**src/rtl/divider6_pkg.sv**
```systemverilog
// Shared definitions for the 6-bit sequential restoring divider.
package divider6_pkg;

  localparam int DEF_WIDTH = 6;

  typedef enum logic [1:0] {
    IDLE = 2'd0,
    CALC = 2'd1,
    FIN  = 2'd2
  } state_t;

  // Quotient reported when the divisor is zero
  localparam logic [DEF_WIDTH-1:0] DZ_QUOTIENT = '1;

endpackage

```
**src/rtl/divider6_if.sv**
```systemverilog
// Operand/result bus between the calculator controller and the divider.
interface divider6_if import divider6_pkg::*; #(
  parameter int WIDTH = DEF_WIDTH
) ();

  logic             START;
  logic [WIDTH-1:0] A_DATA;
  logic [WIDTH-1:0] B_DATA;
  logic             BUSY;
  logic             DONE;
  logic [WIDTH-1:0] QUOTIENT;
  logic [WIDTH-1:0] REMAINDER;
  logic             DIV_ZERO;

  modport master (
    output START, A_DATA, B_DATA,
    input  BUSY, DONE, QUOTIENT, REMAINDER, DIV_ZERO
  );

  modport slave (
    input  START, A_DATA, B_DATA,
    output BUSY, DONE, QUOTIENT, REMAINDER, DIV_ZERO
  );

endinterface

```
**src/rtl/divider6_div_step.sv**
```systemverilog
// One restoring-division iteration: trial subtract of the divisor from the
// shifted partial remainder, keeping the difference only when it did not borrow.
module div_step import divider6_pkg::*; #(
  parameter int WIDTH = DEF_WIDTH
) (
  input  logic [WIDTH:0]   r_shift,
  input  logic [WIDTH-1:0] divisor,
  output logic [WIDTH:0]   r_next,
  output logic             q_bit
);

  logic [WIDTH:0] sub_b;
  logic [WIDTH:0] diff;
  logic           carry_out;

  assign sub_b = ~{1'b0, divisor};

  // Ripple of full adders: r_shift + ~divisor + 1; carry-out high means no borrow
  always_comb begin
    logic c;
    c    = 1'b1;
    diff = '0;
    for (int i = 0; i <= WIDTH; i++) begin
      diff[i] = r_shift[i] ^ sub_b[i] ^ c;
      c       = (r_shift[i] & sub_b[i]) | (c & (r_shift[i] ^ sub_b[i]));
    end
    carry_out = c;
  end

  assign q_bit  = carry_out;
  assign r_next = carry_out ? diff : r_shift;

endmodule

```
**src/rtl/divider6.sv**
```systemverilog
// Sequential unsigned restoring divider, one quotient bit per clock.
// START is accepted whenever BUSY is low, so a new operation may begin in
// the DONE cycle of the previous one.
module divider6 import divider6_pkg::*; #(
  parameter int WIDTH = DEF_WIDTH
) (
  input  logic     CLK,
  input  logic     RST,
  divider6_if.slave bus
);

  localparam int CNT_W = (WIDTH > 1) ? $clog2(WIDTH) : 1;
  localparam logic [WIDTH-1:0] DZ_Q =
    (WIDTH == DEF_WIDTH) ? WIDTH'(DZ_QUOTIENT) : '1;

  state_t           state, state_nxt;
  logic             busy, done, accept;
  logic [CNT_W-1:0] cnt;
  logic [WIDTH-1:0] a_reg, b_reg, q_work;
  logic [WIDTH:0]   r_reg;
  logic [WIDTH:0]   r_shift, r_next;
  logic             q_bit;
  logic [WIDTH-1:0] quotient, remainder;
  logic             div_zero;
  logic [1:0]       unused_msbs;

  // Partial remainder stays below the divisor, so its top bit and the
  // quotient shift-out bit never carry information.
  assign unused_msbs = {r_reg[WIDTH], q_work[WIDTH-1]};

  assign r_shift = {r_reg[WIDTH-1:0], a_reg[WIDTH-1]};

  div_step #(.WIDTH(WIDTH)) u_step (
    .r_shift (r_shift),
    .divisor (b_reg),
    .r_next  (r_next),
    .q_bit   (q_bit)
  );

  // State register
  always_ff @(posedge CLK or posedge RST) begin
    if (RST) state <= IDLE;
    else     state <= state_nxt;
  end

  // Next-state logic: zero divisor skips straight to FIN
  always_comb begin
    state_nxt = state;
    case (state)
      IDLE, FIN: begin
        if (bus.START) state_nxt = (bus.B_DATA == '0) ? FIN : CALC;
        else           state_nxt = IDLE;
      end
      CALC:    if (cnt == '0) state_nxt = FIN;
      default: state_nxt = IDLE;
    endcase
  end

  // Handshake outputs decoded from state
  always_comb begin
    busy   = (state == CALC);
    done   = (state == FIN);
    accept = bus.START && !busy;
  end

  // Operand latch, iteration registers and held results
  always_ff @(posedge CLK or posedge RST) begin
    if (RST) begin
      a_reg     <= '0;
      b_reg     <= '0;
      q_work    <= '0;
      r_reg     <= '0;
      cnt       <= '0;
      quotient  <= '0;
      remainder <= '0;
      div_zero  <= 1'b0;
    end else if (accept) begin
      a_reg    <= bus.A_DATA;
      b_reg    <= bus.B_DATA;
      q_work   <= '0;
      r_reg    <= '0;
      cnt      <= CNT_W'(WIDTH - 1);
      div_zero <= (bus.B_DATA == '0);
      if (bus.B_DATA == '0) begin
        quotient  <= DZ_Q;
        remainder <= bus.A_DATA;
      end
    end else if (state == CALC) begin
      r_reg  <= r_next;
      a_reg  <= {a_reg[WIDTH-2:0], 1'b0};
      q_work <= {q_work[WIDTH-2:0], q_bit};
      cnt    <= cnt - 1'b1;
      if (cnt == '0) begin
        quotient  <= {q_work[WIDTH-2:0], q_bit};
        remainder <= r_next[WIDTH-1:0];
      end
    end
  end

  assign bus.BUSY      = busy;
  assign bus.DONE      = done;
  assign bus.QUOTIENT  = quotient;
  assign bus.REMAINDER = remainder;
  assign bus.DIV_ZERO  = div_zero;

endmodule

```
**src/flat_wrapper.sv**
```systemverilog
// flat-port wrapper written by rule: the top's interface ports become plain ports
module divider6_flat import divider6_pkg::*;
#(
  parameter int WIDTH = DEF_WIDTH
)
  (CLK, RST, bus_START, bus_A_DATA, bus_B_DATA, bus_BUSY, bus_DONE, bus_QUOTIENT, bus_REMAINDER, bus_DIV_ZERO);
  divider6_if #(.WIDTH(WIDTH)) bus_i ();
  input  logic CLK;
  input  logic RST;
  input wire logic [$bits(bus_i.START)-1:0] bus_START;
  input wire logic [$bits(bus_i.A_DATA)-1:0] bus_A_DATA;
  input wire logic [$bits(bus_i.B_DATA)-1:0] bus_B_DATA;
  output wire logic [$bits(bus_i.BUSY)-1:0] bus_BUSY;
  output wire logic [$bits(bus_i.DONE)-1:0] bus_DONE;
  output wire logic [$bits(bus_i.QUOTIENT)-1:0] bus_QUOTIENT;
  output wire logic [$bits(bus_i.REMAINDER)-1:0] bus_REMAINDER;
  output wire logic [$bits(bus_i.DIV_ZERO)-1:0] bus_DIV_ZERO;
  assign bus_i.START = bus_START;
  assign bus_i.A_DATA = bus_A_DATA;
  assign bus_i.B_DATA = bus_B_DATA;
  assign bus_BUSY = bus_i.BUSY;
  assign bus_DONE = bus_i.DONE;
  assign bus_QUOTIENT = bus_i.QUOTIENT;
  assign bus_REMAINDER = bus_i.REMAINDER;
  assign bus_DIV_ZERO = bus_i.DIV_ZERO;
  divider6 #(.WIDTH(WIDTH)) u_core (.CLK(CLK), .RST(RST), .bus(bus_i));
endmodule
```
**config.mk**
```make
export PLATFORM = ihp-sg13g2
export DESIGN_NAME = divider6_flat
export DESIGN_NICKNAME = d
export VERILOG_FILES = /design/src/rtl/divider6_pkg.sv /design/src/rtl/divider6_if.sv /design/src/rtl/divider6_div_step.sv /design/src/rtl/divider6.sv /design/src/flat_wrapper.sv
export SDC_FILE = /design/constraint.sdc
export NUM_CORES = 1
export LEC_CHECK = 0
export BUFFER_PORTS_ARGS = -buffer_cell sg13g2_buf_2
export CAP_MARGIN = 20
export CORE_UTILIZATION = 63
export DETAILED_ROUTE_END_ITERATION = 10
export PLACE_DENSITY = 0.92
export REMOVE_ABC_BUFFERS = 1
export SYNTH_ARGS = -nofsm -noshare
export SYNTH_HDL_FRONTEND = slang
export SYNTH_SLANG_ARGS = --single-unit
```
**constraint.sdc**
```tcl
create_clock -name CLK -period 3.09 [get_ports CLK]
set_input_delay 0.618 -clock CLK [delete_from_list [all_inputs] [get_ports CLK]]
set_output_delay 0.618 -clock CLK [all_outputs]
set_load 0.01 [all_outputs]
```
== Word-level counts from Yosys, hierarchy flattened ==
Cells that the tools add are included.

* Mux-type cells: 21
* Add/subtract/negate cells: 1
* Bitwise gates (word level): 34
* Reduce and logical (&&, ||, !) cells: 9
* Equality and inequality tests: 4

{| class="wikitable"
|+ Operators with widths
! cell !! count
|-
| 6-bit 2-to-1 mux || 13
|-
| 1-bit AND || 13
|-
| 1-bit bitwise XOR || 12
|-
| 5-bit 2-to-1 mux || 2
|-
| 6-bit NOT with 7-bit output || 1
|-
| 1-bit bitwise OR || 7
|-
| 6-bit zero test || 1
|-
| 2-bit 2-to-1 mux || 3
|-
| 3-bit 2-to-1 mux || 2
|-
| 2-bit case mux with 2 select lines || 1
|-
| 2-bit nonzero test || 2
|-
| 3-bit zero test || 1
|-
| 3-bit AND reduction || 1
|-
| 3-bit by 1-bit subtractor with 3-bit output (second input constant) || 1
|-
| 2-bit by 1-bit equality test with 1-bit output (second input constant) || 1
|-
| 2-bit equality test (second input constant) || 1
|-
| 2-bit zero test || 1
|-
| 2-bit by 1-bit != test with 1-bit output (second input constant) || 1
|-
| 2-bit != test (second input constant) || 1
|-
| 2-bit OR reduction || 1
|-
| 1-bit logical AND || 1
|-
| 1-bit zero test || 1
|-
| 1-bit NOT || 1
|}

* Input bits: 15
* Logic and storage cells: 78
* Register bits after elaboration: 41

== Depth between registers and ports, before layout ==
Gate-level depths: netlist of the first run.

* Depth after elaboration: 19
* Mapped depth: 9

== Hierarchy ==
Synthesis of the first run repeated with hierarchy kept, for this count alone.

* Cell total of the unflattened synthesis: 226
* Area total of the unflattened synthesis: 3826.3 µm²

{| class="wikitable"
|+ By module, submodules not included
! module !! times used !! seq. area each (µm²) !! cells each !! area each (µm²)
|-
| divider6 || 1 || 2008.5 || 171 || 3258.4
|-
| div_step || 1 || 0.0 || 55 || 567.9
|}

== Worst setup path after synthesis of the first run ==
No wires, ideal clock.

* Kind: input port to flip-flop
* From: input bus_B_DATA[4]
* To: register u_core.remainder[0] (netlist: u_core.bus.REMAINDER[0])
* Stages: 7
* Library setup time: 124 ps
* Data arrival time: 1393 ps
* Setup slack: 1573 ps
* Required time: 2966 ps
* Cells stage by stage: nor4_1 -> nand4_1 -> buf_2 -> nand2_1 -> nand4_1 -> a21oi_1 -> nor4_2

* Longest elaborated chain between the ends: 3

{| class="wikitable"
|+ Ends and longest elaborated chain
! item !! RTL line !! source
|-
| start, declared || flat_wrapper.sv:12 || <nowiki>input wire logic [$bits(bus_i.B_DATA)-1:0] bus_B_DATA;</nowiki>
|-
| 6-bit zero test || divider6.sv:84 || <nowiki>if (bus.B_DATA == '0) begin</nowiki>
|-
| 2-bit != test (no line) || -- ||
|-
| 3-bit AND reduction (no line) || -- ||
|-
| end signal, assigned || divider6.sv:86 || <nowiki>remainder <= bus.A_DATA;</nowiki>
|-
| end signal, assigned || divider6.sv:95 || <nowiki>remainder <= r_next[WIDTH-1:0];</nowiki>
|-
| end, declared || divider6.sv:23 || <nowiki>logic [WIDTH-1:0] quotient, remainder;</nowiki>
|}

Every way passes these cells.
A chain may end at the register's enable or synchronous reset.

== Worst setup path after layout of the first run ==
Ends and elaborated chain as after synthesis.

==> impl_metrics.json, run 1 <==
{
  "nNetsFinal": 341,
  "reg2reg_slack_ns": 1.44,
  "timing.rr.start": "u_core.state[1]",
  "gp_congestion": 0.472,
  "routedWlPerCell_microns": 23.8,
  "cts_buffers": 9,
  "clock_skew_ns": 0.00643,
  "cp.arrival_ns": 1.87,
  "start_util": 0.663,
  "dieArea_sq_um": 13900,
  "drt_iter0_drc": 202,
  "htree_levels": 3,
  "crit_path_end": "u_core.bus.REMAINDER[0]",
  "place_ws_ns": 1.10,
  "placedInstanceArea_sq_um": 4620,
  "maxSlewViolCount": 0,
  "nWellTaps": 0,
  "vias": 2190,
  "cpPeakStageDelay_ns": 0.40,
  "setup_viol": 0,
  "drtPass1Iterations": 4,
  "ys_types": 30,
  "fmax_mhz": 567,
  "drc": 0,
  "yosysSeqAreaShare": 0.462,
  "rows": 21,
  "post-route-min-period_ns": 1.76,
  "ys_ff_latch": 41,
  "multiInputGateArea_sq_um": 2100,
  "fin_tns_setup_ns": 0,
  "hp-class": "reg -> reg",
  "run_status": "completed",
  "layout-drive-gt1-share": 0.127,
  "fin_util": 0.730,
  "r2r_cells": 7,
  "grt_overflow": 0,
  "drv_fanout": 0,
  "synth.avg_cell_area_sq_um": 15.5,
  "core_sq_um": 6550,
  "cts_tree": "built",
  "p_leak_nw": 140,
  "cts_root_buffer": "buf_4",
  "grt_pass1_wl_microns": 13200,
  "final_cell_mix": "dfrbpq_1 (41), o21ai_1 (32), buf_2 (29)",
  "rr_endpoint": "u_core.bus.REMAINDER[0]",
  "synth_area_sq_um": 4350,
  "worstMarginPinSlew_ns": 0.376,
  "crit_fanout": 8,
  "cts.sinks": 41,
  "hpwl_microns": 6050,
  "layout.cells.non_filler": 331,
  "ios": 30,
  "dp.cells": 315,
  "synth_cells": 280,
  "synth_top_area_frac": 0.462,
  "drt-vias-per-instance": 6.62,
  "hold_buffers": 0,
  "io_buffers": 29,
  "area_growth_pct": 10.1,
  "slowest_stage": "nand4_1",
  "fin_ws_ns": 1.33,
  "end_kind": "register",
  "max_cap_viol_count": 0,
  "diodes": 0,
  "ant_nets": 0,
  "final_hold_viol_count": 0,
  "die_h_microns": 118,
  "grt_max_degree": 9,
  "mostFrequentLayoutCell": "dfrbpq_1",
  "wl_microns": 7880,
  "final_area_sq_um": 4790,
  "cp-startpoint": "bus_B_DATA[4]",
  "min_delay_path_depth": 2,
  "die_x_microns": 118,
  "ys_top_cells_by_area": "dfrbpq_1 (46%), o21ai_1 (6.7%), a21oi_1 (4.4%)",
  "path_cells": "buf_2 -> nor4_1 -> nand4_1 -> nand2_1 -> nand4_1 -> a21oi_1 -> nor4_2",
  "fillers": 291,
  "seq_area_sq_um": 2010,
  "peakVddDrop_mv": 8.10,
  "rsz0062_at_grt": "no",
  "yosysTopAreaCell": "dfrbpq_1",
  "post_cts_resized": 0,
  "maxSlewHeadroom": 0.850,
  "grt_pass1_vias": 2173,
  "criticalPathCategory": "in -> reg",
  "synth_warnings": 1,
  "min_period_over_period": 0.571,
  "critPathLaunchType": "input port",
  "grt_antenna_before_repair": 0,
  "cp.required_ns": 3.19,
  "clockBufferDepth": 2,
  "cp_common_cell": "nand4_1",
  "cts.clk_slew.worst_paths_ns": 0.04,
  "clkLatencyLatePin_ns": 0.22,
  "grtUsageTotal": 0.0829,
  "cts_setup_buffers": 0,
  "p_per_area_nw_per_um2": 473
}
report_power, final:
part | internal [W] | total, W | switching [W]
clock network | 0.000114 | 0.000238 | 0.000124
registers | 0.00104 | 0.00117 | 0.000125
logic | 0.000377 | 0.000859 | 0.000482
worst min-delay path by stage:
| stage | start | to | slack [ns] |
|---|---|---|---|
| 6_report | u_core.a_reg[3] | u_core.a_reg[4] | 0.29 |
| 5_1_grt | u_core.a_reg[3] | u_core.a_reg[4] | 0.30 |
| 4_1_cts | u_core.a_reg[3] | u_core.a_reg[4] | 0.29 |
| 3_5_place_dp | u_core.a_reg[3] | u_core.a_reg[4] | 0.27 |
| 3_3_place_gp | u_core.a_reg[1] | u_core.a_reg[2] | 0.27 |
| 2_1_floorplan | u_core.a_reg[1] | u_core.a_reg[2] | 0.26 |
synth_stat cells:
cell	count
dfrbpq_1	41
o21ai_1	32
a21oi_1	21
inv_1	18
nor2b_1	16
nand2_1	15
nand2b_1	13
nor2_1	13
nand3_1	12
nand3b_1	12
mux2_1	10
nor3_1	10
a22oi_1	8
and2_1	8
and3_1	7
buf_1	7
nand4_1	6
buf_4	4
or2_1	4
a21o_1	3
a221oi_1	3
buf_2	3
nor4_1	3
or3_1	3
and4_1	2
nor4_2	2
inv_2	1
nand2_2	1
or4_1	1
xnor2_1	1
worst max-delay path: cells and delay by family:
kind / cells / cell delay, ns
AO/OA/AOI/OAI: 1 / 0.12
AND/OR/NAND/NOR: 5 / 1.07
buffers and inverters: 1 / 0.06
layout make-up:
cell class                      instances  area share
Clock buffer                            9      0.0273
Clock inverter                          7     0.00796
Inverter                               19      0.0220
Multi-Input combinational cell        206       0.438
Sequential cell                        41       0.420
Timing Repair Buffer                   49      0.0853
metrics by stage:
stage	total power, W	hold WS [ns]
2_1_floorplan	0.00175	0.260
3_3_place_gp	0.00198	0.267
3_5_place_dp	0.00202	0.270
4_1_cts	0.00226	0.287
5_1_grt	0.00242	0.296
6_report	0.00226	0.288
kinds of logic after synthesis:
| family | after synthesis | synth area share |
|---|---|---|
| compound gates | 67 | 0.149 |
| flops | 41 | 0.462 |
| xor+xnor | 1 | 0.00334 |
| buf+inv | 33 | 0.0555 |
| simple gates | 128 | 0.288 |
| mux | 10 | 0.0418 |
layer usage:
metal	up-vias	track usage	routed length (microns)
Metal1	1117	-	-
Metal2	1002	0.221	4050
Metal3	68	0.123	3410
Metal4	3	0	388
Metal5	-	0	29
Power figures use the tool's default switching activity.
==> run 2, diff against run 1 <==
--- a/config.mk
+++ b/config.mk
@@ -5,11 +5,12 @@
 export SDC_FILE = /design/constraint.sdc
 export NUM_CORES = 1
 export LEC_CHECK = 0
+export ABC_AREA = 1
 export BUFFER_PORTS_ARGS = -buffer_cell sg13g2_buf_2
 export CAP_MARGIN = 20
-export CORE_UTILIZATION = 63
+export CORE_UTILIZATION = 51
 export DETAILED_ROUTE_END_ITERATION = 10
-export PLACE_DENSITY = 0.92
+export PLACE_DENSITY = 0.82
 export REMOVE_ABC_BUFFERS = 1
 export SYNTH_ARGS = -nofsm -noshare
 export SYNTH_HDL_FRONTEND = slang
==> constraint.sdc (replaced) <==
create_clock -name CLK -period 1.6 [get_ports CLK]
set_input_delay 0.32 -clock CLK [delete_from_list [all_inputs] [get_ports CLK]]
set_output_delay 0.32 -clock CLK [all_outputs]
set_load 0.01 [all_outputs]
==> impl_metrics.json, run 2 <==
{
  "vias": 1585,
  "place_ws_ns": 0.0757,
  "rsz0062_at_grt": "no",
  "cp.arrival_ns": 1.56,
  "htree_levels": 3,
  "hpwl_microns": 4890,
  "yosys-top-cells-count": "dfrbpq_1 (41), nand2_1 (39), inv_1 (29)",
  "dp.cells": 265,
  "metal4_usage": 0,
  "cpPeakStageDelay_ns": 0.20,
  "drt-vias-per-instance": 5.60,
  "grt_antenna_before_repair": 0,
  "use_metal3": 0.104,
  "ant_nets": 0,
  "ios": 30,
  "cts_buffers": 9,
  "grt_pass1_vias": 1659,
  "grt_max_degree": 9,
  "setup_viol": 0,
  "ys_ff_latch": 41,
  "crit_family": "simple AND/OR/NAND/NOR gates",
  "layout-drive-gt1-share": 0.201,
  "final_cell_mix": "dfrbpq_1 (40), nand2_1 (39), inv_1 (36)",
  "criticalPathCategory": "reg -> reg",
  "crit_fanout": 6,
  "die_h_microns": 119,
  "drtPass1Iterations": 6,
  "multiInputGateArea_sq_um": 1340,
  "drt_iter0_drc": 71,
  "slowest_stage": "dfrbpq_1",
  "io_buffers": 29,
  "core_sq_um": 6630,
  "p_leak_nw": 180,
  "synth_area_sq_um": 3580,
  "max_cap_viol_count": 0,
  "gp_congestion": 0.456,
  "final_hold_viol_count": 0,
  "run_status": "completed",
  "min_delay_path_depth": 3,
  "start_util": 0.540,
  "grtUsageTotal": 0.0651,
  "end_kind": "register",
  "p_total_w": 0.00411,
  "r2r_cells": 16,
  "crit_path_end": "u_core.bus.REMAINDER[1]",
  "fillers": 347,
  "cts_tree": "built",
  "area_growth_pct": 14.7,
  "drv_fanout": 0,
  "synth_flop_cell": "dfrbpq_1",
  "post-route-min-period_ns": 1.46,
  "hold_buffers": 0,
  "grt_pass1_wl_microns": 10000,
  "metal2_usage": 0.164,
  "seq_area_sq_um": 2010,
  "layout.cells.non_filler": 283,
  "rr_endpoint": "u_core.bus.REMAINDER[1]",
  "cts.clk_slew.worst_paths_ns": 0.05,
  "routedWlPerCell_microns": 22.2,
  "cp_common_cell": "nand2_2",
  "nWellTaps": 0,
  "crit_cells": 16,
  "synth.avg_cell_area_sq_um": 16.0,
  "mostFrequentLayoutCell": "dfrbpq_1",
  "diodes": 0,
  "cts_root_buffer": "buf_4",
  "worstMarginPinSlew_ns": 0.260,
  "nNetsFinal": 293,
  "critPathLaunchType": "register",
  "fmax_mhz": 686,
  "ys_top_cells_by_area": "dfrbpq_1 (56%), nand2_1 (7.9%), o21ai_1 (5.3%)",
  "clkLatencyLatePin_ns": 0.23,
  "cts.sinks": 41,
  "synth_cells": 224,
  "clockBufferDepth": 2,
  "grt_overflow": 0,
  "maxSlewHeadroom": 0.896,
  "path_cells": "inv_2 -> nor2_1 -> o21ai_1 -> nand2_1 -> nand2_2 -> nand2_2 -> nand2_2 -> nand2_2 -> nand2_2 -> nand2_2 -> nand2_2 -> nor2_2 -> nand2_1 -> o21ai_1 -> nor2b_1 -> nor2_1",
  "timing.hold.ws_ns": 0.277,
  "timing.rr.start": "u_core.b_reg[1]",
  "dieArea_sq_um": 14100,
  "synth_top_area_frac": 0.561,
  "peakVddDrop_mv": 7.41,
  "wl_microns": 6270,
  "p_per_area_nw_per_um2": 1000,
  "synth_warnings": 1,
  "path_buf_inv": 1,
  "ys_types": 23,
  "cp.required_ns": 1.70,
  "reg2reg_slack_ns": 0.14,
  "drc": 0,
  "yosysSeqAreaShare": 0.561,
  "yosysTopAreaCell": "dfrbpq_1",
  "rows": 21,
  "grt-busiest-layer": "Metal2",
  "maxSlewViolCount": 0,
  "die_x_microns": 119,
  "synth.most_common_cell": "dfrbpq_1",
  "cp-startpoint": "u_core.b_reg[1]",
  "clock_skew_ns": 0.00649,
  "min_period_over_period": 0.912,
  "fin_ws_ns": 0.141,
  "fin_tns_setup_ns": 0,
  "hp-class": "in -> reg"
}
run 2: cell count changes in the layout (fill, tap and decap cells not counted), moves of 8 or more:
cell,before,now
nand2_1,15,39
a21oi_1,21,10
inv_1,25,36
nand3b_1,12,1
o21ai_1,32,21
nand3_1,12,2
mux2_1,10,1
nand2_2,1,10
nor2_1,13,22
nor2b_1,16,7
xnor2_1,1,10
and2_1,8,0
nand2b_1,13,5
nor3_1,10,2
run 2: worst min path at each step:
| stage | from | endpoint | slack [ns] |
|---|---|---|---|
| after global routing | bus_B_DATA[5] | u_core.b_reg[5] | 0.26 |
| after global placement | u_core.q_work[2] | u_core.q_work[2] | 0.28 |
| after floorplan | u_core.q_work[1] | u_core.q_work[1] | 0.27 |
| after CTS | bus_B_DATA[1] | u_core.b_reg[1] | 0.27 |
| final | bus_B_DATA[1] | u_core.b_reg[1] | 0.28 |
| after detailed placement | u_core.bus.QUOTIENT[2] | u_core.bus.QUOTIENT[2] | 0.28 |
run 2: cell families after synthesis:
kind of cell,after synthesis,synth area share
flops,41,0.561
simple gates,92,0.210
buf+inv,38,0.0654
compound gates,42,0.118
xor+xnor,10,0.0405
mux,1,0.00507
run 2: timing repair:
item                       in CTS  in global routing
setup endpoints to repair       0                  3
gates resized for setup         0                  1
setup buffers                   0                  2
run 2: layout make-up:
type                            count  share of cell area
Multi-Input combinational cell    145               0.326
Clock inverter                      7             0.00928
Timing Repair Buffer               47              0.0958
Clock buffer                        9              0.0318
Inverter                           34              0.0481
Sequential cell                    41               0.489
run 2: per-stage QoR:
step                      utilization  cell area (sq um)
after global routing            0.620               4110
after detailed placement        0.592               3920
after CTS                       0.617               4090
final                           0.620               4110
after global placement          0.592               3920
after floorplan                     -               3540
run 2: tightest hold or removal path, cell delays in order:
cell,delay [ns]
buf_2,0.06
inv_1,0.04
o21ai_1,0.06
run 2: per-layer routing:
layer   wire length (microns)  vias up  part of all wire
Metal1                      -      856                 -
Metal2                   3390      708              0.54
Metal3                   2750       21              0.44
Metal4                    134        0             0.021
Metal5                      0        -                 0
run 2: where the power goes:
part | internal (W) | switching [W]
Combinational | 0.000589 | 0.000847
Sequential | 0.00205 | 0.000171
Clock | 0.000220 | 0.000235
Total | 0.00285 | 0.00125
==> run 3, diff against run 2 <==
--- a/config.mk
+++ b/config.mk
@@ -5,12 +5,12 @@
 export SDC_FILE = /design/constraint.sdc
 export NUM_CORES = 1
 export LEC_CHECK = 0
-export ABC_AREA = 1
+export ABC_AREA = 0
 export BUFFER_PORTS_ARGS = -buffer_cell sg13g2_buf_2
 export CAP_MARGIN = 20
-export CORE_UTILIZATION = 51
+export CORE_UTILIZATION = 53
 export DETAILED_ROUTE_END_ITERATION = 10
-export PLACE_DENSITY = 0.82
+export PLACE_DENSITY = 0.83
 export REMOVE_ABC_BUFFERS = 1
 export SYNTH_ARGS = -nofsm -noshare
 export SYNTH_HDL_FRONTEND = slang
==> impl_metrics.json, run 3 (same netlist as run 1, synthesis figures left out) <==
{
  "p_leak_nw": 209,
  "final_cell_mix": "dfrbpq_1 (41), buf_2 (35), o21ai_1 (32)",
  "drtPass1Iterations": 4,
  "fin_ws_ns": 0.150,
  "rsz0062_at_grt": "no",
  "mostFrequentLayoutCell": "dfrbpq_1",
  "crit_fanout": 8,
  "nWellTaps": 0,
  "peakVddDrop_mv": 7.64,
  "clock_skew_ns": 0.00576,
  "grt_max_degree": 9,
  "ant_nets": 0,
  "hp-class": "reg -> reg",
  "clkLatencyLatePin_ns": 0.23,
  "dieArea_sq_um": 15800,
  "criticalPathCategory": "reg -> out",
  "place_ws_ns": 0.152,
  "cts_buffers": 9,
  "multiInputGateArea_sq_um": 2100,
  "maxSlewHeadroom": 0.890,
  "die_h_microns": 126,
  "slowest_stage": "buf_1",
  "run_status": "completed",
  "core_sq_um": 7850,
  "grtUsageTotal": 0.0723,
  "grt_pass1_wl_microns": 12900,
  "cp.arrival_ns": 1.13,
  "timing.hold.ws_ns": 0.283,
  "grt_overflow": 0,
  "drc": 0,
  "max_cap_viol_count": 0,
  "drt-vias-per-instance": 6.42,
  "cp_common_cell": "buf_1",
  "hpwl_microns": 6290,
  "fin_util": 0.618,
  "routedWlPerCell_microns": 23.7,
  "rows": 23,
  "layout-drive-gt1-share": 0.145,
  "die_x_microns": 126,
  "path_cells": "nand2b_2 -> inv_2 -> buf_1 -> buf_1 -> buf_2",
  "drv_fanout": 0,
  "vias": 2165,
  "maxSlewViolCount": 0,
  "cts_tree": "built",
  "setup_viol": 0,
  "grt_pass1_vias": 2202,
  "clockBufferDepth": 2,
  "cts.sinks": 41,
  "p_per_area_nw_per_um2": 905,
  "post-route-min-period_ns": 1.45,
  "fmax_mhz": 690,
  "area_growth_pct": 11.5,
  "fillers": 419,
  "start_util": 0.554,
  "grt_antenna_before_repair": 0,
  "wl_microns": 7990,
  "seq_area_sq_um": 2010,
  "ios": 30,
  "cts_root_buffer": "buf_4",
  "final_hold_viol_count": 0,
  "cp.required_ns": 1.28,
  "htree_levels": 3,
  "end_kind": "output port",
  "cts_setup_buffers": 0,
  "min_period_over_period": 0.906,
  "nNetsFinal": 347,
  "gp_congestion": 0.501,
  "reg2reg_slack_ns": 0.25,
  "worstMarginPinSlew_ns": 0.276,
  "cpPeakStageDelay_ns": 0.20,
  "diodes": 0,
  "critPathLaunchType": "register",
  "io_buffers": 29,
  "cts.clk_slew.worst_paths_ns": 0.04,
  "drt_iter0_drc": 166
}
==> run 3: cell types whose count changed in the layout (fill, tap and decap cells not counted), moves of 10 or more <==
cell / previous run / this run
nand2_1: 39 / 15
a21oi_1: 10 / 21
inv_1: 36 / 25
nand3b_1: 1 / 12
o21ai_1: 21 / 32
nand3_1: 2 / 12
==> run 3: stage by stage <==
step | area, sq um | TNS (ns) | std cells | power, W
after floorplan | 4210 | -0.215 | 266 | 0.00337
after global placement | 4670 | 0 | 321 | 0.00387
after detailed placement | 4670 | 0 | 321 | 0.00393
after CTS | 4840 | 0 | 337 | 0.00439
after global routing | 4850 | 0 | 337 | 0.00466
final | 4850 | 0 | 337 | 0.00438
==> run 3: final cells by class <==
cell class	count	share of cell area
repair buffers	55	0.0955
flip-flops and latches	41	0.414
inverters	19	0.0217
multi-input cells	206	0.434
clock buffers	9	0.0270
clock inverters	7	0.00786
==> run 3: worst paths after layout <==
kind,cells past startpoint,end,from
setup / recovery,5,bus_BUSY,u_core.state[1]
hold / removal,2,u_core.a_reg[4],u_core.a_reg[3]
setup reg to reg,6,u_core.bus.REMAINDER[0],u_core.b_reg[0]
hold reg to reg,2,u_core.a_reg[4],u_core.a_reg[3]
max in group asynchronous,4,u_core.bus.REMAINDER[5],RST
min in group asynchronous,2,u_core.a_reg[0],RST
==> run 3: worst max-delay path: cells and delay by family (launching register included) <==
family / cells / cell delay (ns)
buffers and inverters: 4 / 0.55
flip-flops: 1 / 0.18
AND/OR/NAND/NOR: 1 / 0.18
==> run 3: timing repair <==
action,CTS,global route
resized for setup,0,1
setup endpoints to repair,0,1
hold endpoints to repair,0,0
hold buffers,0,0
==> run 3: metal layers <==
layer   GRT usage  wire length [microns]  share of wire
Metal2      0.178                   4180           0.52
Metal3      0.118                   3570           0.45
Metal4   0.000906                    237          0.030
Metal5          0                     10         0.0013
==> run 3: power breakdown <==
part,internal [W],switching (W)
Sequential,0.00201,0.000242
Clock,0.000220,0.000233
Combinational,0.000749,0.000931
Total,0.00298,0.00141
